## config.mk

```make
export PLATFORM = asap7
export DESIGN_NAME = parking_sensor_frontend
export DESIGN_NICKNAME = d
export VERILOG_FILES = /design/src/rtl/parking_sensor_frontend.sv
export SDC_FILE = /design/constraint.sdc
export NUM_CORES = 1
export LEC_CHECK = 0
export ABC_AREA = 1
export BUFFER_PORTS_ARGS = -buffer_cell BUFx2_ASAP7_75t_R
export CAP_MARGIN = 20
export CORE_UTILIZATION = 23
export CORNER = BC
export CTS_CLUSTER_SIZE = 20
export DETAILED_ROUTE_END_ITERATION = 12
export GPL_TIMING_DRIVEN = 0
export PLACE_DENSITY = 0.47
export SLEW_MARGIN = 20
export SYNTH_ARGS = -nofsm -noshare
export SYNTH_HDL_FRONTEND = slang
export SYNTH_SLANG_ARGS = --single-unit
```

## constraint.sdc

```tcl
# times in ps, capacitances in fF
create_clock -name clk -period 395 [get_ports clk]
set_input_delay 19.75 -clock clk [delete_from_list [all_inputs] [get_ports clk]]
set_output_delay 19.75 -clock clk [all_outputs]
set_load 2 [all_outputs]
```

## src/rtl/parking_sensor_frontend.sv

```systemverilog
// Purpose : entrance/exit beam conditioning: 2-flop sync, debounce, rise pulse, stuck-beam fault.
// Latency : a stable raw change reaches the debounced level on edge DEBOUNCE_CYCLES+2; pulse is concurrent.
// Backpr. : none; free-running sample path, no handshake on any port.
//
// Ports (top):
//   clk, reset_n                 clock, asynchronous active-low reset
//   raw_entrance, raw_exit       raw beam inputs, asynchronous to clk, 1 = vehicle present
//   clear_fault                  synchronous request to clear stuck flags (honoured only once the level is 0)
//   sensor_entrance/sensor_exit  debounced levels, forced 0 while the channel is stuck
//   entrance_pulse/exit_pulse    one-cycle pulse on each debounced 0->1 transition
//   entrance_stuck/exit_stuck    sticky stuck-beam fault flags

// Purpose : one beam channel (sync, debounce, rise pulse, stuck detect).
// Latency : debounced level changes DEBOUNCE_CYCLES+2 edges after a stable raw change.
// Backpr. : none.
module parking_sensor_channel #(
    parameter int DEBOUNCE_CYCLES = 4,
    parameter int STUCK_CYCLES    = 1000,
    parameter int CNT_W           = 16
) (
    input  logic clk,
    input  logic reset_n,
    input  logic raw,
    input  logic clear_fault,
    output logic sensor,
    output logic pulse,
    output logic stuck
);

    typedef enum logic [1:0] {
        ST_IDLE   = 2'd0,   // debounced level 0
        ST_ACTIVE = 2'd1,   // debounced level 1, not yet timed out
        ST_STUCK  = 2'd2    // beam held too long; level keeps tracking underneath
    } state_t;

    localparam logic [7:0]       DEB_LAST  = 8'(DEBOUNCE_CYCLES - 1);
    localparam logic [CNT_W-1:0] STK_LAST  = CNT_W'(STUCK_CYCLES - 1);
    localparam logic [CNT_W-1:0] SCNT_MAX  = {CNT_W{1'b1}};

    logic             s1, s2;
    logic             lvl, lvl_nxt;
    logic [7:0]       dcnt, dcnt_nxt;
    logic [CNT_W-1:0] scnt, scnt_nxt;
    state_t           state, state_nxt;
    logic             pulse_q, pulse_nxt;
    logic             timeout;

    // State register plus datapath registers.
    always_ff @(posedge clk or negedge reset_n) begin
        if (!reset_n) begin
            s1      <= 1'b0;
            s2      <= 1'b0;
            lvl     <= 1'b0;
            dcnt    <= 8'd0;
            scnt    <= '0;
            state   <= ST_IDLE;
            pulse_q <= 1'b0;
        end else begin
            s1      <= raw;
            s2      <= s1;
            lvl     <= lvl_nxt;
            dcnt    <= dcnt_nxt;
            scnt    <= scnt_nxt;
            state   <= state_nxt;
            pulse_q <= pulse_nxt;
        end
    end

    // Next-state logic.
    always_comb begin
        lvl_nxt   = lvl;
        dcnt_nxt  = dcnt;
        scnt_nxt  = scnt;
        state_nxt = state;
        pulse_nxt = 1'b0;

        // Any sample matching the current level restarts the qualification count,
        // so a glitch shorter than DEBOUNCE_CYCLES samples never moves the level.
        if (s2 == lvl) begin
            dcnt_nxt = 8'd0;
        end else if (dcnt == DEB_LAST) begin
            lvl_nxt  = s2;
            dcnt_nxt = 8'd0;
        end else begin
            dcnt_nxt = dcnt + 8'd1;
        end

        // Stuck counter runs only while active; it holds (not wraps) at all-ones.
        timeout = (state == ST_ACTIVE) && lvl && (scnt == STK_LAST);
        if (!lvl) begin
            scnt_nxt = '0;
        end else if (state == ST_ACTIVE && scnt != SCNT_MAX) begin
            scnt_nxt = scnt + 1'b1;
        end

        case (state)
            ST_IDLE: begin
                if (lvl_nxt) state_nxt = ST_ACTIVE;
            end
            ST_ACTIVE: begin
                if (timeout)       state_nxt = ST_STUCK;
                else if (!lvl_nxt) state_nxt = ST_IDLE;
            end
            ST_STUCK: begin
                // Clear is honoured only once the beam has debounced back to 0.
                if (clear_fault && !lvl) state_nxt = lvl_nxt ? ST_ACTIVE : ST_IDLE;
            end
            default: state_nxt = ST_IDLE;
        endcase

        // Rise pulse is suppressed if the channel is stuck on the edge of the rise.
        pulse_nxt = lvl_nxt && !lvl && (state != ST_STUCK);
    end

    // Outputs: decoded from flops only, so glitch-free.
    always_comb begin
        sensor = lvl && (state != ST_STUCK);
        stuck  = (state == ST_STUCK);
        pulse  = pulse_q;
    end

endmodule

// Purpose : two independent beam channels for the parking controller.
// Latency : DEBOUNCE_CYCLES+2 edges from stable raw change to level/pulse.
// Backpr. : none.
module parking_sensor_frontend #(
    parameter int DEBOUNCE_CYCLES = 4,
    parameter int STUCK_CYCLES    = 1000,
    parameter int CNT_W           = 16
) (
    input  logic clk,
    input  logic reset_n,
    input  logic raw_entrance,
    input  logic raw_exit,
    input  logic clear_fault,
    output logic sensor_entrance,
    output logic sensor_exit,
    output logic entrance_pulse,
    output logic exit_pulse,
    output logic entrance_stuck,
    output logic exit_stuck
);

    parking_sensor_channel #(
        .DEBOUNCE_CYCLES (DEBOUNCE_CYCLES),
        .STUCK_CYCLES    (STUCK_CYCLES),
        .CNT_W           (CNT_W)
    ) u_entrance (
        .clk         (clk),
        .reset_n     (reset_n),
        .raw         (raw_entrance),
        .clear_fault (clear_fault),
        .sensor      (sensor_entrance),
        .pulse       (entrance_pulse),
        .stuck       (entrance_stuck)
    );

    parking_sensor_channel #(
        .DEBOUNCE_CYCLES (DEBOUNCE_CYCLES),
        .STUCK_CYCLES    (STUCK_CYCLES),
        .CNT_W           (CNT_W)
    ) u_exit (
        .clk         (clk),
        .reset_n     (reset_n),
        .raw         (raw_exit),
        .clear_fault (clear_fault),
        .sensor      (sensor_exit),
        .pulse       (exit_pulse),
        .stuck       (exit_stuck)
    );

endmodule

```

======== After elaboration in Yosys (flattened, before gate mapping) ========
Index checks and enable logic that the tools add are counted.
W data, S select, Z words.
storage, ports and cells
  flip-flop bits (word level) ............. 60
  word-level logic and storage cells ...... 84
  output and inout port bits .............. 6
  input bits .............................. 5
cells by class
  eq/ne operators ......................... 22
  reductions and logical operators ........ 20
  mux-type cells .......................... 24
  add/sub/neg operators ................... 4
operators with widths
  cell                     count
  $mux W16                 4
  $add A16 B1 Y16 const B  2
  $eq A16 B10 Y1 const B   2
  $mux W8                  4
  $ne A16 B16 Y1 const B   2
  $add A8 B1 Y8 const B    2
  $eq A8 B2 Y1 const B     2
  $mux W2                  8
  $logic_and A1 B1 Y1      14
  $pmux W2 S3              2
  $ne A2 B1 Y1 const B     4
  $ne A2 B2 Y1 const B     4
  $mux W1                  6
  $ne A3 B3 Y1 const B     2
  $reduce_and A3 Y1        2
  $eq A2 B1 Y1 const B     2
  $eq A2 B2 Y1 const B     2
  $logic_not A2 Y1         2
  $eq A1 B1 Y1             2
  $logic_not A1 Y1         2

======== Depth between registers and ports, before layout ========
  depth in word-level cells ............... 6
  gate-level depth with buffers ........... 9
  gate-level depth less buffers ........... 8

======== By module ========
From an unflattened synthesis, not the netlist that was laid out.
unflattened totals
  cells, all modules ...................... 420
  area total of the unflattened synthesis .. 56.920 um2
modules (own cells, without submodules)
  module                  cells an instance  area an instance (um2)  times used
  parking_sensor_channel  210                28.460                  2

======== Least setup slack after synthesis ========
OpenSTA, ideal clock, no wires.
  path kind ............................... register to register
  start ................................... register u_exit.scnt[0]
  end ..................................... register u_exit.scnt[0]
  path slack .............................. 197.7 ps
  cell stages (with the launch flop) ...... 8
  path buffers ............................ 0
  data arrival time ....................... 182.4 ps
  library setup time ...................... 14.9 ps
  required time ........................... 380.1 ps
  cell sequence ........................... DFFASRHQNx1 NOR2x2 NAND2x2 NOR2x2 AOI21x1 INVx1 NAND2x1 AND3x1
on the way
  cells in the longest elaborated chain, start to end .. 3
  elaborated cells on any way between the ends .. 6
  those cells by class .................... add/sub: 1; eq/ne: 2; mux: 2; reduce/logical: 1
ends and longest elaborated chain
  what                                               line    RTL
  start, declared                                    43      logic [CNT_W-1:0] scnt, scnt_nxt;
  start signal, assigned                             63      scnt <= scnt_nxt;
  $add A16 B1 Y16 or $ne A16 B16 Y1 (tied branches)  93, 92
  $mux W16 or $logic_and A1 B1 Y1 (tied branches)    92      end else if (state == ST_ACTIVE && scnt != SCNT_MAX) begin
  $mux W16 or $ne A2 B2 Y1 (tied branches)           -
Parallel ways exist; a longest one is shown, timed or not. The select of a mux whose other input is x is not followed.
A chain may end at the register's enable or synchronous reset.

======== Worst setup path in the final report ========
Ends and elaborated chain as after synthesis.

==> results.toml <==
[drt]
drt_wl_total_um = 923
drtPass1Iterations = 3
antenna_left = 0
via_per_inst = 5.64
drc = 0
post_drt_wl_per_cell_um = 1.54
num_vias = 3383
drt_iter0_drc = 61

[min_path]
min_path_type = "primary input to asynchronous set/reset pin"

[synth]
synthAdderAreaFrac_pct = 0
yosysSeqAreaShare_pct = 42.9
avgSynthCellArea_um2 = 0.133
ys_warn_count = 1
syn-instance-count = 398
synth_cell_types = 22
synth_area_um2 = 53.0
synth_comb_area_leader = "simple AND/OR/NAND/NOR gates"
yosys.area_share.simple_pct = 32.7
synth_compound_area_share_pct = 16.1
synth-xor-area-share_pct = 1.21
ys_seq_elements = 60

[global_route]
grt_max_degree = 61
grt_pass1_vias = 3340
grt.total_usage_pct = 4.11
grt-ovfl-total = 0
grt_first_pass_wirelength_um = 1580

[place]
dp_hpwl_um = 681
routabilityCongestion = 0.551
dpl_cell_area_um2 = 59.5
io_buffers = 10

[floorplanning]
fp.dieW_um = 17.2
die_area_um2 = 295
start_util_pct = 23.6
core-area_um2 = 225
fp-row-count = 55
die_y_um = 17.2
num_io_pins = 11

[setup_path]
cp_top_family = "simple AND/OR/NAND/NOR gates"
end_kind = "flop"
cpMostUsedCell = "NOR2x2"
crit_fanout = 10
arrival_ps = 255
crit_path_max_incr_delay_ps = 54
path_class = "flop to flop"
start_kind = "flop"
cp_slowest_cell = "DFFASRHQNx1"
cp_num_buf_inv = 1
required_ps = 431
crit_chain = "NOR2x2 -> NAND2x2 -> NOR2x2 -> AOI21x1 -> INVx1 -> NAND2x1 -> AND3x1"

[power]
powerDensity_mw_per_mm2 = 10500
p_leak_nw = 26.6
peakVddDrop_mv = 3.15

[clock_tree]
htree_levels = 3
root_buffer = "BUFx4"
insertion_delay_ps = 48
ctsLongestPathBuffers = 2
postCtsSetupBuffers = 0
numCtsBuffers = 9
cts.sinks = 60
cts_tree = "done"
path_clk_slew_ps = 17

[cells_and_area]
diodes = 0
fillers = 1045
drive_above_1_share_pct = 15.3
fin_nets = 490
synthToLayoutAreaGrowth_pct = 16.5
final_area_um2 = 61.7

[sta]
whs_ps = 4.97
maxSlewHeadroom_pct = 33.4
finalClockSkew_ps = 4.13
clock.fmax_mhz = 4570
hold_viol = 0
rsz0062_at_grt = "no"
setup_viol = 0
worst_pin_slew_ps = 213
min_period_ps = 219
finalCritPeriodShare_pct = 55.4
drv_slew = 0
fin_tns_setup_ps = 0

[outcome]
outcome = "finished, final reports clean"

[flow_run]
drv_cap = 0
## worst paths after layout
| check | startpoint | end | slack [ps] | cells after the start |
|---|---|---|---|---|
| setup reg to reg | u_exit.scnt[0] | u_exit.scnt[0] | 176 | 7 |
| min in group clk | raw_entrance | u_entrance.s1 | 5 | 4 |
| hold reg to reg | u_exit.s1 | u_exit.s2 | 31 | 1 |
| setup / recovery | u_exit.scnt[0] | u_exit.scnt[0] | 176 | 7 |
| max in group asynchronous | reset_n | u_exit.scnt[0] | 343 | 1 |
| hold / removal | reset_n | u_entrance.dcnt[1] | 5 | 1 |
## per-stage QoR
stage,cells,power (mW),util (%),setup WS (ps)
final,600,0.646,27.5,176
after global routing,600,0.676,27.5,168
after CTS,600,0.654,27.5,177
after detailed placement,577,0.470,26.5,178
after global placement,577,0.469,26.5,179
after floorplan,457,0.431,-,198
## power by group
part           total [mW]  switching [mW]  internal (mW)  leakage [nW]
Sequential          0.196          0.0217          0.175          6.15
Combinational       0.268           0.175         0.0935          19.1
Clock               0.181          0.0999         0.0815          1.32
Total               0.646           0.296          0.350          26.6
## metal layers
layer | part of all wire [%] | vias up | GRT usage (%) | routed length, µm
M1 | - | 1368 | - | -
M2 | 43 | 1909 | 9.07 | 397
M3 | 50 | 89 | 8.11 | 457
M4 | 5.1 | 17 | 1.51 | 47
M5 | 2.3 | 0 | 1.42 | 21
M6 | 0 | 0 | 0 | 0
M7 | 0 | - | 0 | 0
## cell usage after synthesis (all sizes together)
cell type / instances / area [µm²]
AND2: 21 / 1.84
AND3: 23 / 2.01
AND4: 6 / 0.612
AO21: 23 / 2.01
AOI21: 29 / 3.38
AOI211: 3 / 0.525
BUF: 8 / 0.685
DFFASRHQN: 60 / 22.7
INV: 68 / 2.97
NAND2: 51 / 4.52
NAND3: 11 / 1.76
NOR2: 60 / 5.48
NOR3: 7 / 1.12
OA21: 4 / 0.408
OAI21: 19 / 2.22
TIEHI: 1 / 0.0437
XNOR2: 2 / 0.321
XOR2: 2 / 0.321
## flip-flops by register name (all words and copies together) (netlist names)
register and count:
u_exit.dcnt 8, u_exit.lvl 1, u_entrance.s1 1, u_entrance.state 2, u_entrance.pulse 1, u_exit.pulse 1, u_exit.s1 1, u_exit.scnt 16
u_entrance.dcnt 8, u_exit.s2 1, u_exit.state 2, u_entrance.lvl 1, u_entrance.s2 1, u_entrance.scnt 16
## area by class of cell
| type | instances | area (µm²) | area share (%) |
|---|---|---|---|
| flip-flops and latches | 60 | 22.7 | 36.9 |
| multi-input cells | 261 | 26.5 | 43.0 |
| clock inverters | 6 | 0.539 | 0.874 |
| clock buffers | 10 | 1.15 | 1.87 |
| plain buffers | 8 | 0.685 | 1.11 |
| well taps | 110 | 3.21 | 5.20 |
| inverters | 68 | 2.97 | 4.82 |
| repair buffers | 17 | 1.24 | 2.01 |
| tie cells | 60 | 2.62 | 4.25 |
## worst reg2reg max path, stage by stage (launching register included)
cell	delay, ps
DFFASRHQNx1	54
NOR2x2	20
NAND2x2	20
NOR2x2	16
AOI21x1	40
INVx1	26
NAND2x1	12
AND3x1	19
## cell usage in the layout (no fill, tap or decap), types with 3 or more instances in the layout
master / n
AND3x1: 23
INVx5: 3
BUFx2: 22
AOI211x1: 3
NOR2x2: 4
INVx1: 68
NAND2x1: 50
AOI21x1: 29
DFFASRHQNx1: 60
AND2x2: 21
OA21x2: 4
AO21x1: 23
NAND3x1: 11
TIEHIx1: 60
NOR3x1: 7
NOR2x1: 56
OAI21x1: 19
AND4x1: 6
BUFx4: 9
## repair_timing
| action | CTS | global route |
|---|---|---|
| gates resized for setup | 0 | 0 |
| hold endpoints to repair | 3 | 0 |
| hold buffers | 7 | 0 |
## kinds of logic (layout without fill, tap and decap cells)
kind of cell,after synthesis,count (layout)
other,1,60
AND/OR/NAND/NOR,179,179
XOR/XNOR,4,4
flip-flops,60,60
AO/OA/AOI/OAI,78,78
buffers and inverters,76,109
Power figures use the tool's default switching activity.
